Note: the PDK is modified. The flow below ran on ASAP7 with modified .lib files, in which the cells' delays, pin capacitances and power were randomly rescaled. The results are therefore not those of the original ASAP7. The other PDK files (.lef, .gds, wire RC) are unchanged.

**src/rtl/avalon_mm_cmd_queue_if.sv**
```systemverilog
// Signal bundle between a requester, the command queue and a downstream Avalon MM master.
// The slave modport is the queue's view; the master modport is the requester/master side.
interface avalon_mm_cmd_queue_if #(
    parameter int unsigned WIDTH = 32,
    parameter int unsigned DEPTH = 4
);
    localparam int unsigned CW = $clog2(DEPTH) + 1;

    logic             cmd_valid;
    logic             cmd_ready;
    logic             cmd_rnw;
    logic [WIDTH-1:0] cmd_addr;
    logic [WIDTH-1:0] cmd_wdata;
    logic             rsp_valid;
    logic             rsp_rnw;
    logic [WIDTH-1:0] rsp_rdata;
    logic             start;
    logic             rnw;
    logic [WIDTH-1:0] address_to_access;
    logic [WIDTH-1:0] data_to_write;
    logic             done;
    logic [WIDTH-1:0] data_read;
    logic [CW-1:0]    fifo_count;
    logic             busy;

    modport slave (
        input  cmd_valid, cmd_rnw, cmd_addr, cmd_wdata, done, data_read,
        output cmd_ready, rsp_valid, rsp_rnw, rsp_rdata, start, rnw,
        output address_to_access, data_to_write, fifo_count, busy
    );

    modport master (
        output cmd_valid, cmd_rnw, cmd_addr, cmd_wdata, done, data_read,
        input  cmd_ready, rsp_valid, rsp_rnw, rsp_rdata, start, rnw,
        input  address_to_access, data_to_write, fifo_count, busy
    );
endinterface

```
**src/rtl/avalon_mm_cmd_queue.sv**
```systemverilog
// Command queue in front of an Avalon MM master: buffers requests in a circular FIFO
// and issues them one at a time, returning one response pulse per completed command.
module avalon_mm_cmd_queue #(
    parameter int unsigned WIDTH = 32,
    parameter int unsigned DEPTH = 4
) (
    input logic                  CLK,
    input logic                  RESET,
    avalon_mm_cmd_queue_if.slave bus
);
    localparam int unsigned AW = $clog2(DEPTH);
    localparam int unsigned CW = $clog2(DEPTH) + 1;

    typedef enum logic [1:0] {S_IDLE, S_ISSUE, S_WAIT} state_e;

    state_e           state_q, state_d;
    logic [DEPTH-1:0] rnw_mem;
    logic [WIDTH-1:0] addr_mem  [DEPTH];
    logic [WIDTH-1:0] wdata_mem [DEPTH];
    logic [AW-1:0]    wr_ptr_q, rd_ptr_q;
    logic [CW-1:0]    count_q;
    logic             cmd_rnw_q;
    logic [WIDTH-1:0] cmd_addr_q, cmd_wdata_q;
    logic             rsp_valid_q, rsp_rnw_q;
    logic [WIDTH-1:0] rsp_rdata_q;
    logic             not_full, push, pop, complete;

    assign not_full = (count_q != CW'(DEPTH));
    assign push     = bus.cmd_valid & not_full;

    always_comb begin
        state_d  = state_q;
        pop      = 1'b0;
        complete = 1'b0;
        unique case (state_q)
            S_IDLE: begin
                if (count_q != '0) begin
                    pop     = 1'b1;
                    state_d = S_ISSUE;
                end
            end
            S_ISSUE: state_d = S_WAIT;
            S_WAIT: begin
                if (bus.done) begin
                    complete = 1'b1;
                    state_d  = S_IDLE;
                end
            end
            default: state_d = S_IDLE;
        endcase
    end

    // Storage needs no reset; the pointers define which entries are live.
    // Write data is zeroed here so reads never present stale data downstream.
    always_ff @(posedge CLK) begin
        if (push) begin
            rnw_mem[wr_ptr_q]   <= bus.cmd_rnw;
            addr_mem[wr_ptr_q]  <= bus.cmd_addr;
            wdata_mem[wr_ptr_q] <= bus.cmd_rnw ? '0 : bus.cmd_wdata;
        end
    end

    always_ff @(posedge CLK or posedge RESET) begin
        if (RESET) begin
            state_q     <= S_IDLE;
            wr_ptr_q    <= '0;
            rd_ptr_q    <= '0;
            count_q     <= '0;
            cmd_rnw_q   <= 1'b0;
            cmd_addr_q  <= '0;
            cmd_wdata_q <= '0;
            rsp_valid_q <= 1'b0;
            rsp_rnw_q   <= 1'b0;
            rsp_rdata_q <= '0;
        end else begin
            state_q     <= state_d;
            rsp_valid_q <= complete;
            if (push) wr_ptr_q <= wr_ptr_q + 1'b1;
            if (pop) begin
                rd_ptr_q    <= rd_ptr_q + 1'b1;
                cmd_rnw_q   <= rnw_mem[rd_ptr_q];
                cmd_addr_q  <= addr_mem[rd_ptr_q];
                cmd_wdata_q <= wdata_mem[rd_ptr_q];
            end
            if (push && !pop) begin
                count_q <= count_q + 1'b1;
            end else if (pop && !push) begin
                count_q <= count_q - 1'b1;
            end
            if (complete) begin
                rsp_rnw_q   <= cmd_rnw_q;
                rsp_rdata_q <= cmd_rnw_q ? bus.data_read : '0;
            end
        end
    end

    assign bus.cmd_ready         = not_full;
    assign bus.rsp_valid         = rsp_valid_q;
    assign bus.rsp_rnw           = rsp_rnw_q;
    assign bus.rsp_rdata         = rsp_rdata_q;
    assign bus.start             = (state_q == S_ISSUE);
    assign bus.rnw               = cmd_rnw_q;
    assign bus.address_to_access = cmd_addr_q;
    assign bus.data_to_write     = cmd_wdata_q;
    assign bus.fifo_count        = count_q;
    assign bus.busy              = (state_q != S_IDLE) || (count_q != '0);
endmodule

```
**src/flat_wrapper.sv**
```systemverilog
// flat-port wrapper written by rule: the top's interface ports become plain ports
module avalon_mm_cmd_queue_flat 
#(
    parameter int unsigned WIDTH = 32,
    parameter int unsigned DEPTH = 4
)
  (CLK, RESET, bus_cmd_valid, bus_cmd_rnw, bus_cmd_addr, bus_cmd_wdata, bus_done, bus_data_read, bus_cmd_ready, bus_rsp_valid, bus_rsp_rnw, bus_rsp_rdata, bus_start, bus_rnw, bus_address_to_access, bus_data_to_write, bus_fifo_count, bus_busy);
  avalon_mm_cmd_queue_if #(.WIDTH(WIDTH), .DEPTH(DEPTH)) bus_i ();
  input logic CLK;
  input logic RESET;
  input wire logic [$bits(bus_i.cmd_valid)-1:0] bus_cmd_valid;
  input wire logic [$bits(bus_i.cmd_rnw)-1:0] bus_cmd_rnw;
  input wire logic [$bits(bus_i.cmd_addr)-1:0] bus_cmd_addr;
  input wire logic [$bits(bus_i.cmd_wdata)-1:0] bus_cmd_wdata;
  input wire logic [$bits(bus_i.done)-1:0] bus_done;
  input wire logic [$bits(bus_i.data_read)-1:0] bus_data_read;
  output wire logic [$bits(bus_i.cmd_ready)-1:0] bus_cmd_ready;
  output wire logic [$bits(bus_i.rsp_valid)-1:0] bus_rsp_valid;
  output wire logic [$bits(bus_i.rsp_rnw)-1:0] bus_rsp_rnw;
  output wire logic [$bits(bus_i.rsp_rdata)-1:0] bus_rsp_rdata;
  output wire logic [$bits(bus_i.start)-1:0] bus_start;
  output wire logic [$bits(bus_i.rnw)-1:0] bus_rnw;
  output wire logic [$bits(bus_i.address_to_access)-1:0] bus_address_to_access;
  output wire logic [$bits(bus_i.data_to_write)-1:0] bus_data_to_write;
  output wire logic [$bits(bus_i.fifo_count)-1:0] bus_fifo_count;
  output wire logic [$bits(bus_i.busy)-1:0] bus_busy;
  assign bus_i.cmd_valid = bus_cmd_valid;
  assign bus_i.cmd_rnw = bus_cmd_rnw;
  assign bus_i.cmd_addr = bus_cmd_addr;
  assign bus_i.cmd_wdata = bus_cmd_wdata;
  assign bus_i.done = bus_done;
  assign bus_i.data_read = bus_data_read;
  assign bus_cmd_ready = bus_i.cmd_ready;
  assign bus_rsp_valid = bus_i.rsp_valid;
  assign bus_rsp_rnw = bus_i.rsp_rnw;
  assign bus_rsp_rdata = bus_i.rsp_rdata;
  assign bus_start = bus_i.start;
  assign bus_rnw = bus_i.rnw;
  assign bus_address_to_access = bus_i.address_to_access;
  assign bus_data_to_write = bus_i.data_to_write;
  assign bus_fifo_count = bus_i.fifo_count;
  assign bus_busy = bus_i.busy;
  avalon_mm_cmd_queue #(.WIDTH(WIDTH), .DEPTH(DEPTH)) u_core (.CLK(CLK), .RESET(RESET), .bus(bus_i));
endmodule
```
**config.mk**
```make
export PLATFORM = asap7
export DESIGN_NAME = avalon_mm_cmd_queue_flat
export DESIGN_NICKNAME = d
export VERILOG_FILES = /design/src/rtl/avalon_mm_cmd_queue_if.sv /design/src/rtl/avalon_mm_cmd_queue.sv /design/src/flat_wrapper.sv
export SDC_FILE = /design/constraint.sdc
export NUM_CORES = 1
export LEC_CHECK = 0
export ABC_AREA = 1
export ABC_CLOCK_PERIOD_IN_PS = 180
export BC_NLDM_LIB_FILES = /design/modified/asap7sc7p5t_AO_RVT_FF_nldm_211120.lib /design/modified/asap7sc7p5t_INVBUF_RVT_FF_nldm_220122.lib /design/modified/asap7sc7p5t_OA_RVT_FF_nldm_211120.lib /design/modified/asap7sc7p5t_SIMPLE_RVT_FF_nldm_211120.lib /design/modified/asap7sc7p5t_SEQ_RVT_FF_nldm_220123.lib
export CAP_MARGIN = 20
export CORE_ASPECT_RATIO = 1.1
export CORE_UTILIZATION = 45
export CORNER = BC
export CTS_CLUSTER_SIZE = 20
export DETAILED_ROUTE_END_ITERATION = 8
export DONT_BUFFER_PORTS = 1
export GPL_TIMING_DRIVEN = 1
export PLACE_DENSITY_LB_ADDON = 0.3
export SLEW_MARGIN = 10
export SYNTH_ARGS = -nofsm -noshare
export SYNTH_HDL_FRONTEND = slang
export SYNTH_SLANG_ARGS = --single-unit
export TNS_END_PERCENT = 1
```
**constraint.sdc**
```tcl
# times in ps, capacitances in fF
create_clock -name CLK -period 180 [get_ports CLK]
set_clock_uncertainty 15 [all_clocks]
set_input_delay 36 -clock CLK [delete_from_list [all_inputs] [get_ports CLK]]
set_output_delay 36 -clock CLK [all_outputs]
set_load 2 [all_outputs]
```
**asap7_excerpts/config.mk**
```make
# Some lines of asap7/config.mk
# The design's config.mk overrides what is set with ?=.
export DONT_USE_CELLS          = *x1p*_ASAP7* *xp*_ASAP7*
export DONT_USE_CELLS          += SDF* ICG*
export IO_PLACER_H             ?= M4
export IO_PLACER_V             ?= M5
export PLACE_DENSITY ?= 0.60
export MIN_ROUTING_LAYER       ?= M2
export MIN_CLK_ROUTING_LAYER   ?= M4
export MAX_ROUTING_LAYER       ?= M7
```
**asap7_excerpts/tech.lef**
```lef
# Some lines of asap7/lef/asap7_tech_1x_201209.lef
LAYER M2
  TYPE ROUTING ;
  DIRECTION HORIZONTAL ;
  WIDTH 0.018 ;
  PITCH 0.045 0.036 ;
END M2
LAYER M3
  TYPE ROUTING ;
  DIRECTION VERTICAL ;
  PITCH 0.036 ;
  WIDTH 0.018 ;
END M3
LAYER M4
  TYPE ROUTING ;
  DIRECTION HORIZONTAL ;
  PITCH 0.048 ;
  WIDTH 0.024 ;
END M4
LAYER M5
  TYPE ROUTING ;
  DIRECTION VERTICAL ;
  PITCH 0.048 ;
  WIDTH 0.024 ;
END M5
LAYER M6
  TYPE ROUTING ;
  DIRECTION HORIZONTAL ;
  PITCH 0.064 ;
  WIDTH 0.032 ;
END M6
LAYER M7
  TYPE ROUTING ;
  DIRECTION VERTICAL ;
  PITCH 0.064 ;
  WIDTH 0.032 ;
  TYPE ROUTING ;
  DIRECTION VERTICAL ;
END M7
# Some lines of asap7/lef/asap7sc7p5t_28_R_1x_220121a.lef
SITE asap7sc7p5t
  CLASS CORE ;
  SIZE 0.054 BY 0.270 ;
END asap7sc7p5t
```
**asap7_excerpts/setRC.tcl**
```tcl
# Some lines of asap7/setRC.tcl
# Resistance in kohm and capacitance in fF, per um of wire. Final timing uses extracted values instead.
set_layer_rc -layer M2 -resistance 4.62311E-02 -capacitance 1.84542E-01
set_layer_rc -layer M3 -resistance 3.63251E-02 -capacitance 1.53955E-01
set_layer_rc -layer M4 -resistance 2.03083E-02 -capacitance 1.89434E-01
set_layer_rc -layer M5 -resistance 1.93005E-02 -capacitance 1.71593E-01
set_layer_rc -layer M6 -resistance 1.18619E-02 -capacitance 1.76146E-01
set_layer_rc -layer M7 -resistance 1.25311E-02 -capacitance 1.47030E-01
set_wire_rc -signal -resistance 3.23151E-02 -capacitance 1.73323E-01
set_wire_rc -clock -resistance 5.13971E-02 -capacitance 1.44549E-01
```
**asap7_excerpts/modified/cells.lib**
```liberty
/* modified .lib (not the original values) */
/* Excerpt of the modified library that the flow read. Cells: for some kinds of gate, the type with
   the most instances after synthesis (run 1). It also covers part of the worst setup path after
   layout (run 1). Some of that path's arcs have their delay table, with only the index points near
   the path's slews and loads. Further tables are examples, with their first few index points only.
   All files have the units and conditions of the first. Everything else is left out. */
/* /design/modified/asap7sc7p5t_AO_RVT_FF_nldm_211120.lib (modified) */
library (asap7sc7p5t_AO_RVT_FF_nldm_211120) {
  delay_model : table_lookup;
  capacitive_load_unit (1,ff);
  leakage_power_unit : "1pW";
  time_unit : "1ps";
  voltage_unit : "1V";
  input_threshold_pct_fall : 50;
  input_threshold_pct_rise : 50;
  nom_voltage : 0.77;
  output_threshold_pct_fall : 50;
  output_threshold_pct_rise : 50;
  slew_lower_threshold_pct_fall : 10;
  slew_lower_threshold_pct_rise : 10;
  slew_upper_threshold_pct_fall : 90;
  slew_upper_threshold_pct_rise : 90;
  lu_table_template (delay_template_7x7_x1) {
    variable_1 : input_net_transition;
    variable_2 : total_output_net_capacitance;
  }
  power_lut_template (power_template_7x7_x1) {
    variable_1 : input_transition_time;
    variable_2 : total_output_net_capacitance;
  }
  cell (AOI21x1_ASAP7_75t_R) {
    area : 0.11664;
    leakage_power () {
      value : 138.963;
    }
    pin (Y) {
      direction : output;
      function : "(!A1 * !B) + (!A2 * !B)";
      timing () {
        related_pin : "A1";
        timing_sense : negative_unate;
        timing_type : combinational;
        cell_rise (delay_template_7x7_x1) {
          index_1 ("5, 10");
          index_2 ("0.36, 0.72");
          values ( \
            "4.35674, 5.11319", \
            "5.0431, 5.88403" \
          );
        }
      }
      internal_power () {
        related_pin : "B";
        when : "(!A1 * !A2)";
        rise_power (power_template_7x7_x1) {
          index_1 ("5, 10, 20");
          index_2 ("0.36, 0.72, 1.44");
          values ( \
            "0.321552, 0.326286, 0.331206", \
            "0.316141, 0.318767, 0.3234", \
            "0.320343, 0.321283, 0.322969" \
          );
        }
      }
    }
    pin (A1) {
      direction : input;
      capacitance : 1.10341;
    }
    pin (A2) {
      direction : input;
      capacitance : 0.969895;
    }
    pin (B) {
      direction : input;
      capacitance : 1.10504;
    }
  }
}
/* /design/modified/asap7sc7p5t_INVBUF_RVT_FF_nldm_220122.lib (modified) */
library (asap7sc7p5t_INVBUF_RVT_FF_nldm_211120) {
  lu_table_template (delay_template_7x7_x1) {
    variable_1 : input_net_transition;
    variable_2 : total_output_net_capacitance;
  }
  cell (BUFx2_ASAP7_75t_R) {
    area : 0.0729;
    leakage_power () {
      value : 162.65;
    }
    pin (Y) {
      direction : output;
      function : "A";
    }
    pin (A) {
      direction : input;
      capacitance : 0.640517;
    }
  }
  cell (BUFx3_ASAP7_75t_R) {
    area : 0.08748;
    pin (Y) {
      direction : output;
      function : "A";
      timing () {
        related_pin : "A";
        timing_sense : positive_unate;
        timing_type : combinational;
        cell_rise (delay_template_7x7_x1) {
          index_1 ("10, 20");
          index_2 ("1.44, 2.88");
          values ( \
            "15.8846, 17.8809", \
            "19.1489, 21.1689" \
          );
        }
      }
    }
    pin (A) {
      direction : input;
      capacitance : 0.769799;
    }
  }
  cell (INVx1_ASAP7_75t_R) {
    area : 0.04374;
    leakage_power () {
      value : 80.8882;
    }
    pin (Y) {
      direction : output;
      function : "!A";
      timing () {
        related_pin : "A";
        timing_sense : negative_unate;
        timing_type : combinational;
        cell_rise (delay_template_7x7_x1) {
          index_1 ("5, 10, 20");
          index_2 ("0.72, 1.44");
          values ( \
            "3.55216, 4.90282", \
            "4.56302, 6.05296", \
            "5.99357, 7.97267" \
          );
        }
      }
    }
    pin (A) {
      direction : input;
      capacitance : 0.813622;
    }
  }
}
/* /design/modified/asap7sc7p5t_OA_RVT_FF_nldm_211120.lib (modified) */
library (asap7sc7p5t_OA_RVT_FF_nldm_211120) {
  lu_table_template (delay_template_7x7_x1) {
    variable_1 : input_net_transition;
    variable_2 : total_output_net_capacitance;
  }
  power_lut_template (power_template_7x7_x1) {
    variable_1 : input_transition_time;
    variable_2 : total_output_net_capacitance;
  }
  cell (OAI21x1_ASAP7_75t_R) {
    area : 0.11664;
    leakage_power () {
      value : 178.57;
    }
    pin (Y) {
      direction : output;
      function : "(!A1 * !A2) + (!B)";
      timing () {
        related_pin : "A1";
        timing_sense : negative_unate;
        timing_type : combinational;
        cell_rise (delay_template_7x7_x1) {
          index_1 ("5, 10");
          index_2 ("0.72, 1.44");
          values ( \
            "7.85282, 9.82624", \
            "9.40341, 11.3459" \
          );
        }
      }
      internal_power () {
        related_pin : "B";
        when : "(!A1 * A2)";
        rise_power (power_template_7x7_x1) {
          index_1 ("5, 10");
          index_2 ("0.72, 1.44, 2.88");
          values ( \
            "0.457298, 0.46614, 0.478438", \
            "0.446704, 0.45204, 0.463314" \
          );
        }
      }
    }
    pin (A1) {
      direction : input;
      capacitance : 1.46227;
    }
    pin (A2) {
      direction : input;
      capacitance : 1.27313;
    }
    pin (B) {
      direction : input;
      capacitance : 1.62709;
    }
  }
}
/* /design/modified/asap7sc7p5t_SIMPLE_RVT_FF_nldm_211120.lib (modified) */
library (asap7sc7p5t_SIMPLE_RVT_FF_nldm_250407) {
  lu_table_template (delay_template_7x7) {
    variable_1 : input_net_transition;
    variable_2 : total_output_net_capacitance;
  }
  cell (AND2x2_ASAP7_75t_R) {
    area : 0.08748;
    cell_leakage_power : 183.693;
    leakage_power () {
      value : 183.693;
    }
    pin (Y) {
      direction : output;
      function : "(A * B)";
      timing () {
        related_pin : "A";
        timing_sense : positive_unate;
        timing_type : combinational;
        cell_rise (delay_template_7x7) {
          index_1 ("5, 10, 20");
          index_2 ("1.44, 2.88");
          values ( \
            "14.3666, 16.8266", \
            "15.3255, 17.7832", \
            "17.0369, 19.5076" \
          );
        }
      }
    }
    pin (A) {
      direction : input;
      capacitance : 0.661667;
    }
    pin (B) {
      direction : input;
      capacitance : 0.675103;
    }
  }
  cell (NAND2x1_ASAP7_75t_R) {
    area : 0.08748;
    cell_leakage_power : 114.646;
    leakage_power () {
      value : 114.646;
    }
    pin (Y) {
      direction : output;
      function : "(!A) + (!B)";
    }
    pin (A) {
      direction : input;
      capacitance : 0.873974;
    }
    pin (B) {
      direction : input;
      capacitance : 0.875246;
    }
  }
  cell (NAND3x1_ASAP7_75t_R) {
    area : 0.16038;
    pin (Y) {
      direction : output;
      function : "(!A) + (!B) + (!C)";
      timing () {
        related_pin : "C";
        timing_sense : negative_unate;
        timing_type : combinational;
        cell_rise (delay_template_7x7) {
          index_1 ("5, 10");
          index_2 ("1.44, 2.88");
          values ( \
            "10.7321, 14.0295", \
            "12.0836, 15.3999" \
          );
        }
      }
    }
    pin (A) {
      direction : input;
      capacitance : 1.15075;
    }
    pin (B) {
      direction : input;
      capacitance : 1.11939;
    }
    pin (C) {
      direction : input;
      capacitance : 1.08006;
    }
  }
  cell (NOR2x1_ASAP7_75t_R) {
    area : 0.08748;
    cell_leakage_power : 75.2316;
    leakage_power () {
      value : 75.2316;
    }
    pin (Y) {
      direction : output;
      function : "(!A * !B)";
      timing () {
        related_pin : "A";
        timing_sense : negative_unate;
        timing_type : combinational;
        cell_rise (delay_template_7x7) {
          index_1 ("5, 10");
          index_2 ("0.72, 1.44");
          values ( \
            "6.10934, 7.81028", \
            "7.20671, 8.96194" \
          );
        }
      }
    }
    pin (A) {
      direction : input;
      capacitance : 1.14391;
    }
    pin (B) {
      direction : input;
      capacitance : 1.1594;
    }
  }
  cell (OR2x2_ASAP7_75t_R) {
    area : 0.08748;
    cell_leakage_power : 167.674;
    leakage_power () {
      value : 167.674;
    }
    pin (Y) {
      direction : output;
      function : "(A) + (B)";
      timing () {
        related_pin : "B";
        timing_sense : positive_unate;
        timing_type : combinational;
        cell_rise (delay_template_7x7) {
          index_1 ("5, 10");
          index_2 ("1.44, 2.88");
          values ( \
            "12.0356, 14.1272", \
            "13.3883, 15.4759" \
          );
        }
      }
    }
    pin (A) {
      direction : input;
      capacitance : 0.602825;
    }
    pin (B) {
      direction : input;
      capacitance : 0.600644;
    }
  }
  cell (TIEHIx1_ASAP7_75t_R) {
    area : 0.04374;
    cell_leakage_power : 1.4097;
    leakage_power () {
      value : 1.4097;
    }
    pin (H) {
      direction : output;
      function : "1";
    }
  }
  cell (XOR2x2_ASAP7_75t_R) {
    area : 0.16038;
    cell_leakage_power : 206.613;
    leakage_power () {
      value : 206.613;
    }
    pin (Y) {
      direction : output;
      function : "(A * !B) + (!A * B)";
      timing () {
        related_pin : "A";
        timing_sense : non_unate;
        timing_type : combinational;
        cell_rise (delay_template_7x7) {
          index_1 ("5, 10, 20");
          index_2 ("1.44, 2.88");
          values ( \
            "17.6032, 19.5733", \
            "18.7214, 20.6946", \
            "20.666, 22.6409" \
          );
        }
      }
    }
    pin (A) {
      direction : input;
      capacitance : 0.826536;
    }
    pin (B) {
      direction : input;
      capacitance : 0.897844;
    }
  }
}
/* /design/modified/asap7sc7p5t_SEQ_RVT_FF_nldm_220123.lib (modified) */
library (asap7sc7p5t_SEQ_RVT_FF_nldm_220123) {
  lu_table_template (delay_template_7x7) {
    variable_1 : input_net_transition;
    variable_2 : total_output_net_capacitance;
  }
  power_lut_template (passive_power_template_7x1) {
    variable_1 : input_transition_time;
  }
  cell (DFFASRHQNx1_ASAP7_75t_R) {
    area : 0.37908;
    pin (QN) {
      direction : output;
      function : "IQN";
      timing () {
        related_pin : "CLK";
        timing_sense : non_unate;
        timing_type : rising_edge;
        cell_fall (delay_template_7x7) {
          index_1 ("5, 10, 20");
          index_2 ("1.44, 2.88, 5.76");
          values ( \
            "36.3966, 42.0809, 50.7509", \
            "37.7801, 43.465, 52.1324", \
            "40.2965, 45.9892, 54.657" \
          );
        }
      }
    }
    pin (CLK) {
      direction : input;
      capacitance : 0.568562;
    }
    pin (D) {
      direction : input;
      capacitance : 0.704475;
    }
    pin (RESETN) {
      direction : input;
      capacitance : 0.907287;
    }
    pin (SETN) {
      direction : input;
      capacitance : 1.31584;
    }
    ff (IQN,IQNN) {
      clear : "!SETN";
      clocked_on : "CLK";
      next_state : "!D";
      preset : "!RESETN";
    }
  }
  cell (DFFHQNx1_ASAP7_75t_R) {
    area : 0.2916;
    leakage_power () {
      value : 197.414;
    }
    pin (QN) {
      direction : output;
      function : "IQN";
    }
    pin (CLK) {
      direction : input;
      capacitance : 0.589871;
      internal_power () {
        when : "(!D * !QN)";
        fall_power (passive_power_template_7x1) {
          index_1 ("5, 10, 20");
          values ( \
            "0.912422, 0.905057, 0.898503" \
          );
        }
      }
    }
    pin (D) {
      direction : input;
      capacitance : 0.702125;
    }
    ff (IQN,IQNN) {
      clocked_on : "CLK";
      next_state : "!D";
    }
  }
}
```
# results with the modified .lib
## Yosys cells after proc, flatten, opt, wreduce, memory -nomap -nowiden

Memories as Yosys holds them, arrays and structs flattened. A register that Yosys moved wholly into a read port is not among the register bits.
Index checks and enable logic that the tools add are counted.
W data, S select, Z words.

| word-level totals | value |
|---|---|
| register bits | 48 |
| bits in writable memories | 256 |
| input bits | 101 |
| output and inout port bits | 105 |
| logic and storage cells | 53 |
| memories kept | 2 |

| operators by class | value |
|---|---|
| add/sub/neg operators | 4 |
| magnitude comparators | 3 |
| equality and inequality tests | 5 |
| muxes and demuxes | 18 |
| bitwise gates (word level) | 1 |
| reductions and logical operators | 11 |

Memories:

| name | words | width | rd ports | clocked after Yosys merged registers in | write ports | line | RTL |
|---|---|---|---|---|---|---|---|
| u_core.addr_mem | 4 | 32 | 1 | 1 | 1 | avalon_mm_cmd_queue.sv:18 | `logic [WIDTH-1:0] addr_mem [DEPTH];` |
| u_core.wdata_mem | 4 | 32 | 1 | 1 | 1 | avalon_mm_cmd_queue.sv:19 | `logic [WIDTH-1:0] wdata_mem [DEPTH];` |

Operators by type and width:

| kind | count |
|---|---|
| $mux W32 | 2 |
| $mux W1 | 8 |
| $lt A2 B3 Y1 const B | 2 |
| $mux W3 | 2 |
| $pmux W2 S3 | 1 |
| $add A2 B1 Y2 const B | 2 |
| $bwmux W4 | 1 |
| $mux W2 | 2 |
| $reduce_bool A2 Y1 | 2 |
| $add A3 B1 Y3 const B | 1 |
| $logic_and A1 B1 Y1 | 3 |
| $ne A3 B3 Y1 const B | 1 |
| $reduce_bool A3 Y1 | 1 |
| $sub A3 B1 Y3 const B | 1 |
| $bmux W1 S2 | 1 |
| $demux W1 S2 | 1 |
| $eq A2 B1 Y1 const B | 1 |
| $eq A2 B2 Y1 const B | 1 |
| $ge A2 B1 Y1 const B | 1 |
| $logic_not A1 Y1 | 2 |
| $logic_not A2 Y1 | 1 |
| $ne A2 B1 Y1 const B | 1 |
| $ne A2 B2 Y1 const B | 1 |
| $reduce_and A2 Y1 | 1 |
| other kinds (2) | 2 |

## Logic depth before layout (Yosys ltp)

Gate-level depths: netlist (run 1).

| depth | value |
|---|---|
| word-level depth | 6 |
| gate-level depth with buffers | 11 |
| mapped depth without buffers | 7 |

## Least setup slack after synthesis (run 1)

No wires, ideal clock.

| timing | value |
|---|---|
| path type | reg2reg |
| from | register u_core.count_q[1], in the netlist u_core.bus.fifo_count[1] |
| to | memory u_core.addr_mem[2][0] |
| library setup time | 13.7 ps |
| arrival | 179.6 ps |
| setup slack | -28.2 ps |
| stages on the path, launching flop included | 12 |
| path buffers | 4 |
| path through | DFFASRHQNx1 BUFx4f NAND2x2 INVx2 AOI21x1 BUFx6f NAND2x2 INVx2 BUFx12f BUFx12f NAND3x1 NAND2x2 |

| between the ends | value |
|---|---|
| longest elaborated chain between the ends | 4 |

Ends and longest elaborated chain:

| item | line | RTL |
|---|---|---|
| start: declaration | avalon_mm_cmd_queue.sv:21 | `logic [CW-1:0] count_q;` |
| start signal: assignment | avalon_mm_cmd_queue.sv:86 | `count_q <= count_q + 1'b1;` |
| start signal: assignment | avalon_mm_cmd_queue.sv:88 | `count_q <= count_q - 1'b1;` |
| $ne A3 B3 Y1 | avalon_mm_cmd_queue.sv:28 | `assign not_full = (count_q != CW'(DEPTH));` |
| $and A1 B1 Y1 | avalon_mm_cmd_queue.sv:29 | `assign push = bus.cmd_valid & not_full;` |
| $mux W1 | avalon_mm_cmd_queue.sv:56 | `if (push) begin` |
| $mux W1 (not written as such) | avalon_mm_cmd_queue.sv:58 | `addr_mem[wr_ptr_q] <= bus.cmd_addr;` |
| end: declaration | avalon_mm_cmd_queue.sv:18 |  |

No other way between the ends.

## Worst setup path after layout (run 1)

| timing | value |
|---|---|
| from | register u_core.count_q[2], in the netlist u_core.bus.fifo_count[2] |
| to | output bus_busy |

| between the ends | value |
|---|---|
| longest elaborated chain between the ends | 2 |

Ends and longest elaborated chain:

| item | line | RTL |
|---|---|---|
| $reduce_bool A3 Y1 | avalon_mm_cmd_queue.sv:106 | `assign bus.busy = (state_q != S_IDLE) \|\| (count_q != '0);` |
| $logic_or A1 B1 Y1 | avalon_mm_cmd_queue.sv:106 |  |
| end: declaration | flat_wrapper.sv:26 | `output wire logic [$bits(bus_i.busy)-1:0] bus_busy;` |

No other way between the ends.

## Use of the excerpt's cells after synthesis (run 1)

Instances and area:

| cell type | count | area (µm²) |
|---|---|---|
| INVx1 | 556 | 24.319 |
| DFFHQNx1 | 260 | 75.816 |
| OAI21x1 | 260 | 30.326 |
| NAND2x1 | 244 | 21.345 |
| AOI21x1 | 230 | 26.827 |
| NAND3x1 | 152 | 24.378 |
| BUFx2 | 114 | 8.311 |
| NOR2x1 | 111 | 9.710 |
| DFFASRHQNx1 | 108 | 40.941 |
| AND2x2 | 33 | 2.887 |
| BUFx3 | 17 | 1.487 |
| XOR2x2 | 5 | 0.802 |
| OR2x2 | 1 | 0.087 |
| TIEHIx1 | 1 | 0.044 |
| other types (11) | 254 | 31.609 |
| total | 2,346 | 298.890 |

## Cell delays on the worst setup path of the routed design (run 1)

With extracted wires. A load is pins plus wire; the timer also models wire resistance, so a delay can differ from the table's value at that load.

| start of the path | value |
|---|---|
| path type | reg2out |
| launch clock arrival | 86.6 ps |

Arcs:

| cell type | pins | transitions | input wire delay (ps) | input slew (ps) | load capacitance (fF) | cell delay (ps) | arrival at the output (ps) |
|---|---|---|---|---|---|---|---|
| DFFASRHQNx1 | CLK->QN | rise->fall | 0.0 | 16.8 | 1.76 | 40.7 | 127.3 |
| BUFx3 | A->Y | fall->fall | 0.1 | 19.0 | 2.07 | 20.9 | 148.3 |
| NAND3x1 | C->Y | fall->rise | 0.1 | 8.7 | 1.77 | 12.5 | 160.9 |
| BUFx3 | A->Y | rise->rise | 0.1 | 16.7 | 2.06 | 18.8 | 179.8 |
| OR2x2 | B->Y | rise->rise | 0.5 | 9.6 | 2.18 | 14.3 | 194.7 |

| at the end point | value |
|---|---|
| arrival | 194.8 ps |
| data required time | 129.0 ps |
| setup slack | -65.8 ps |

# results with the modified .lib
==> impl_metrics.py, run 1 <==
metrics = {
    "power_and_ir_drop": {
        "total_power_mw": 21.40,
        "clkPwrFrac_pct": 11.7,
        "ir_drop_v": 0.01953,
        "p_int_mw": 12.62,
        "share_comb_of_total_power_pct": 51.6,
        "power.density_nw_per_um2": 58920,
        "p_leak_nw": 335.9,
        "power_frac_seq_pct": 36.7,
        "power.switching_mw": 8.779,
        "power_switching_share_pct": 41.03,
    },
    "run_status": {
        "status": "complete, but fails checks",
        "violations": "negative setup slack",
    },
    "clocking": {
        "cts_max_level": 1,
        "cts_tree": "built",
        "clkTransAtPathRegs_ps": 17,
        "cts_made_buffers": 22,
        "cts-root-buf": "BUFx8",
        "clock-sinks": 368,
        "clkLatencyLatePin_ps": 90,
        "clock_tree.buffer_depth": 3,
    },
    "place": {
        "pre_cts_slack_ps": -18.63,
        "place_inst": 2636,
        "dp_hpwl_um": 4713,
        "gp_congestion": 0.5428,
        "io_buffers": 0,
    },
    "floorplan": {
        "fp.dieH_um": 29.03,
        "core_region_area_um2": 655.3,
        "pin_count": 206,
        "rows": 99,
        "initial_core_util_pct": 45.61,
        "die_x_um": 26.57,
        "dieArea_um2": 771.4,
    },
    "route": {
        "drtIter0Drc": 273,
        "route.m4.wl_um": 644,
        "drt-total-wl_um": 7068,
        "highest_layer": "M7",
        "wl_per_cell_um": 2.186,
        "drcViolationCount": 0,
        "drt-m2-wl_um": 2635,
        "avgViaCountPerCell": 6.685,
        "drt-pass1-iter-count": 6,
        "via_count": 21610,
        "wl_m3_um": 3581,
        "ant_nets": 0,
    },
    "worst_setup_path": {
        "worst-setup-path-type": "register to primary output",
        "critPathCaptureType": "primary output",
        "worstPathMaxFanout": 2,
        "ff2ff_path_depth": 9,
        "r2r-end": "u_core.bus.data_to_write[2]",
        "r2r_start": "u_core.bus.fifo_count[0]",
        "worstPathRequired_ps": 129,
        "reg2reg_slack_ps": -49,
        "arrival_ps": 195,
        "startpoint_type": "register",
    },
    "flow_run": {
        "maxCapViolCount": 0,
    },
    "yosys": {
        "synth_top_area_share_pct": 25.37,
        "yosysSeqAreaShare_pct": 39.06,
        "synth_area_leaders": "DFFHQNx1 25%, DFFASRHQNx1 14%, OAI21x1 10%, AOI21x1 9.0%, NAND3x1 8.2%",
        "synthCells": 2346,
        "yosysUniqueCellTypes": 25,
        "synth_seq_cells": 368,
        "syn_area_um2": 298.9,
        "yosys_warnings": 1,
        "avgSynthCellArea_um2": 0.1274,
        "synth_top_area_cell": "DFFHQNx1",
    },
    "cells_and_area": {
        "final_nets": 3124,
        "stdcell_count": 3233,
        "syn_to_final_growth_pct": 21.52,
        "final_util_pct": 55.42,
        "drive_above_1_share_pct": 28.83,
        "diodes": 0,
    },
    "worst_hold_path": {
        "whs_path_depth": 6,
        "hold_path.class": "input port to register",
        "holdPathEnd": "u_core.addr_mem[3][2]",
        "hold_path_startpoint": "bus_cmd_addr[2]",
    },
    "sta": {
        "setup_viol": 427,
        "fin_crit_ps": 245.8,
        "fmax_mhz": 4068,
        "relSlewSlack_pct": 61.40,
        "tightest_slew_ps": 123.5,
        "hold_viol": 0,
        "finalMaxSlewViolations": 0,
        "period_share_pct": 136.6,
        "rsz0062_at_grt": "yes",
        "worst_slack_ps": -65.83,
    },
    "global_routing": {
        "grt_pass1_vias": 20560,
        "gr-total-overflow": 0,
        "grt_max_degree": 55,
        "grt_usage_pct": 10.94,
        "grt_pass1_wl_um": 10860,
    },
}
sequential cells by signal (all words and copies together), names as in the netlist:
name,flops
u_core.bus.fifo_count,3
u_core.rnw_mem,4
u_core.bus.rsp_valid,1
u_core.bus.rnw,1
u_core.addr_mem,128
u_core.wr_ptr_q,2
u_core.bus.rsp_rdata,32
u_core.rd_ptr_q,2
u_core.bus.address_to_access,32
u_core.state_q,2
u_core.bus.rsp_rnw,1
u_core.wdata_mem,128
u_core.bus.data_to_write,32
cell usage after synthesis, drive strengths merged:
| library cell | count |
|---|---|
| NOR2 | 111 |
| AOI22 | 21 |
| NAND2 | 298 |
| AOI21 | 230 |
| DFFHQN | 260 |
| AND2 | 33 |
| DFFASRHQN | 108 |
| NOR3 | 1 |
| INV | 558 |
| BUF | 165 |
| AO21 | 87 |
| NAND3 | 152 |
| XNOR2 | 1 |
| XOR2 | 5 |
| TIEHI | 1 |
| OAI21 | 260 |
| OA21 | 22 |
| AO22 | 32 |
| OR2 | 1 |
logic make-up after synthesis:
group                  share of synthesized area, %
buffers and inverters                         13.52
AO/OA/AOI/OAI                                 24.85
AND/OR/NAND/NOR                               22.23
flip-flops                                    39.06
XOR/XNOR                                     0.3220
other                                       0.01463
layout make-up:
class / count / area [µm²]
fillers: 3228 / 292.1
multi-input cells: 1254 / 142.0
flip-flops and latches: 368 / 116.8
repair buffers: 711 / 61.21
inverters: 558 / 24.57
clock buffers: 35 / 7.815
well taps: 198 / 5.774
tie cells: 108 / 4.724
clock inverters: 1 / 0.3208
worst max-delay path: stages (launching register included):
cell         delay (ps)
DFFASRHQNx1          41
BUFx3                21
NAND3x1              12
BUFx3                19
OR2x2                14
per-layer routing:
layer,vias up,GRT usage (%)
M1,8427,-
M2,11860,25.26
M3,1143,23.57
M4,182,2.018
M5,2,2.168
M6,2,0
M7,-,0
what timing repair did:
item	in CTS	in global routing
resized for setup	18	14
endpoints found under the setup margin	428	438
pin swaps	5	6
hold buffers	538	16
endpoints found under the hold margin	407	8
setup buffers	6	1
layout by cell type (no fill, tap or decap), types with 22 or more instances in the layout:
cell	instances
BUFx2	566
INVx1	550
OAI21x1	260
DFFHQNx1	260
NAND2x1	242
AOI21x1	230
NAND3x1	151
NOR2x1	110
DFFASRHQNx1	108
TIEHIx1	108
BUFx6f	90
AO21x1	87
NAND2x2	56
BUFx3	55
AO22x1	32
AND2x2	32
OA21x2	22
worst max path at each step:
stage	startpoint	end	slack [ps]	cells after the start
after floorplan	u_core.bus.fifo_count[0]	u_core.addr_mem[2][0]	-28	11
after global placement	u_core.bus.fifo_count[0]	u_core.wdata_mem[0][2]	-16	8
after detailed placement	u_core.bus.fifo_count[0]	u_core.wdata_mem[0][3]	-19	8
after CTS	u_core.bus.fifo_count[2]	bus_busy	-70	4
after global routing	u_core.bus.fifo_count[0]	bus_busy	-76	4
final	u_core.bus.fifo_count[2]	bus_busy	-66	4
power groups by stage:
stage	Combinational, mW	Sequential [mW]	Clock, mW
after CTS	11.0	7.86	2.53
after global routing	11.6	7.92	2.61
after detailed placement	10.6	8.00	0
after global placement	10.5	7.99	0
after floorplan	9.11	7.90	0
final	11.0	7.85	2.50
stage by stage:
step | TNS, ps | cell area (µm²) | hold WS, ps
global placement | -2662 | 312.5 | 20.00
detailed placement | -3687 | 312.5 | 20.21
CTS | -8589 | 361.2 | -31.72
finish | -12546 | 363.2 | 4.731
global route | -15840 | 363.2 | 0.05175
floorplan | -8251 | 303.6 | 19.44
Note: power is estimated with default switching activity, not from simulation.
==> run 2, diff against run 1 <==
- CTS_CLUSTER_DIAMETER: default -> 40
- MAX_ROUTING_LAYER: default -> M5
# results with the modified .lib
==> run 2 against run 1 <==
Effect of this change:
- the flow still finishes with violations (negative setup slack)
- cell area increased by 0.66%
- sequential share of layout area decreased by 0.21 points
- critical endpoint unchanged
- wire length increased by 0.20%
- worst setup slack got worse by 0.55 ps
- count of clock-buffer cells in the layout increased by 3
- largest power group unchanged
- sequential power about the same
- clock power increased by 2%
- non-clock buffer count increased by 19
- global-route usage increased by 3.4 points
- fmax decreased by 0.22%
- register-to-register slack about the same
==> impl_metrics.py, run 2 (synthesized netlist as in run 1, its figures left out) <==
metrics = {
    "run_status": {
        "status": "complete, but fails checks",
        "violations": "negative setup slack",
    },
    "route": {
        "wl_m3_um": 3626,
        "via_count": 21720,
        "drcViolationCount": 0,
        "wl_per_cell_um": 2.176,
        "ant_nets": 0,
        "drtIter0Drc": 300,
        "drt-total-wl_um": 7082,
        "drt-pass1-iter-count": 4,
        "drt-m2-wl_um": 2685,
        "avgViaCountPerCell": 6.672,
        "route.m4.wl_um": 607,
    },
    "global_routing": {
        "grt_pass1_wl_um": 10930,
        "grt_pass1_vias": 20320,
        "grt_max_degree": 47,
        "grt_usage_pct": 14.30,
        "gr-total-overflow": 0,
    },
    "cells_and_area": {
        "final_nets": 3143,
        "drive_above_1_share_pct": 29.51,
        "final_cell_mix": "577 x BUFx2, 547 x INVx1, 260 x OAI21x1, 260 x DFFHQNx1, 241 x NAND2x1",
        "reg.largest.list": "u_core.addr_mem (128), u_core.wdata_mem (128)",
        "syn_to_final_growth_pct": 22.32,
        "final_util_pct": 55.79,
        "diodes": 0,
        "multi_input_area_um2": 142.2,
        "final_common_cell": "BUFx2",
        "regArea_um2": 116.8,
        "fillCellCount": 3254,
    },
    "floorplan": {
        "initial_core_util_pct": 45.61,
        "pin_count": 206,
        "die_x_um": 26.57,
        "dieArea_um2": 771.4,
        "core_region_area_um2": 655.3,
        "rows": 99,
        "fp.dieH_um": 29.03,
    },
    "worst_setup_path": {
        "critPathCaptureType": "primary output",
        "cp_cell_sequence": "BUFx3 > NAND3x1 > BUFx3 > OR2x2",
        "worst-setup-path-type": "register to primary output",
        "worstPathRequired_ps": 129,
        "cp_common_cell": "BUFx3",
        "arrival_ps": 195,
        "worstPathMaxFanout": 2,
        "startpoint_type": "register",
        "critPathMaxStageDelay_ps": 40,
        "worst_path_max_delay_cell": "DFFASRHQNx1",
    },
    "clocking": {
        "clkTransAtPathRegs_ps": 17,
        "clock-sinks": 368,
        "clock_tree.buffer_depth": 3,
        "clkLatencyLatePin_ps": 94,
        "cts_max_level": 1,
        "cts-root-buf": "BUFx8",
        "cts_tree": "built",
        "cts_made_buffers": 22,
    },
    "power_and_ir_drop": {
        "p_leak_nw": 339.4,
        "power.density_nw_per_um2": 59030,
        "ir_drop_v": 0.01876,
    },
    "flow_run": {
        "maxCapViolCount": 0,
    },
    "sta": {
        "relSlewSlack_pct": 60.19,
        "rsz0062_at_grt": "yes",
        "finalMaxSlewViolations": 0,
        "finalSetupTns_ps": -12609,
        "setup_viol": 438,
        "hold_viol": 0,
        "fin_crit_ps": 246.4,
        "fmax_mhz": 4059,
        "period_share_pct": 136.9,
        "tightest_slew_ps": 127.4,
        "worst_slack_ps": -66.39,
    },
    "worst_hold_path": {
        "hold_path.class": "input port to register",
    },
    "place": {
        "io_buffers": 0,
        "dp_hpwl_um": 4767,
        "gp_congestion": 0.5974,
    },
}
run 2: cell count changes in the layout (fill, tap and decap cells not counted), sizes merged:
cell,delta
BUF,+22
run 2: routing by layer:
layer,vias to the layer above,share of wire (%),track usage (%)
M1,8468,-,-
M2,12000,38,25.82
M3,1111,51,23.75
M4,140,8.6,1.853
M5,0,2.3,1.672
M6,0,0,-
M7,-,0,-
run 2: critical path, delay by kind of cell (launching register included):
family | cells | cell delay [ps]
buffers and inverters | 2 | 40
and+or+nand+nor | 2 | 25
DFF | 1 | 40
run 2: final cells by class:
cell class | count | share of cell area (%)
flip-flops and latches | 368 | 31.94
inverters | 558 | 6.748
repair buffers | 730 | 17.28
tie cells | 108 | 1.292
clock inverters | 1 | 0.08774
clock buffers | 38 | 2.197
multi-input cells | 1254 | 38.88
well taps | 198 | 1.579
run 2: path summary, 6_finish.rpt:
path	startpoint	end	slack, ps	cells past startpoint
max in group asynchronous	RESET	u_core.bus.address_to_access[28]	22	7
worst max-delay path	u_core.bus.fifo_count[1]	bus_busy	-66	4
worst min register to register	u_core.wdata_mem[1][9]	u_core.bus.data_to_write[9]	18	3
min in group asynchronous	RESET	u_core.bus.rsp_rdata[26]	16	6
worst min-delay path	bus_cmd_addr[29]	u_core.addr_mem[3][29]	3	6
worst max register to register	u_core.bus.fifo_count[0]	u_core.bus.data_to_write[5]	-49	9
run 2: report_power, final:
part | leakage [nW] | internal (mW) | switching, mW | total (mW)
clock | 14.6 | 1.32 | 1.22 | 2.54
sequential | 69.8 | 7.02 | 0.830 | 7.85
combinational | 255 | 4.39 | 6.80 | 11.2
total | 339 | 12.7 | 8.85 | 21.6
run 2: stage by stage:
stage / power [mW] / hold slack (ps) / setup WS (ps) / area, µm² / instances
final: 21.58 / 3.103 / -66.39 / 365.6 / 3255
after global routing: 22.28 / 0.2991 / -74.99 / 365.6 / 3255
after CTS: 21.54 / -33.42 / -68.81 / 363.2 / 3229
after detailed placement: 18.65 / 19.60 / -16.89 / 313.5 / 2644
after global placement: 18.53 / 19.55 / -15.00 / 313.5 / 2644
after floorplan: 17.01 / 19.44 / -27.79 / 303.6 / 2453
run 2: what timing repair did:
item,in CTS,in global routing
setup endpoints to repair,433,469
hold buffers,540,22
hold endpoints to repair,407,12
setup buffers,6,4
pin swaps,7,4
gates resized for setup,32,10
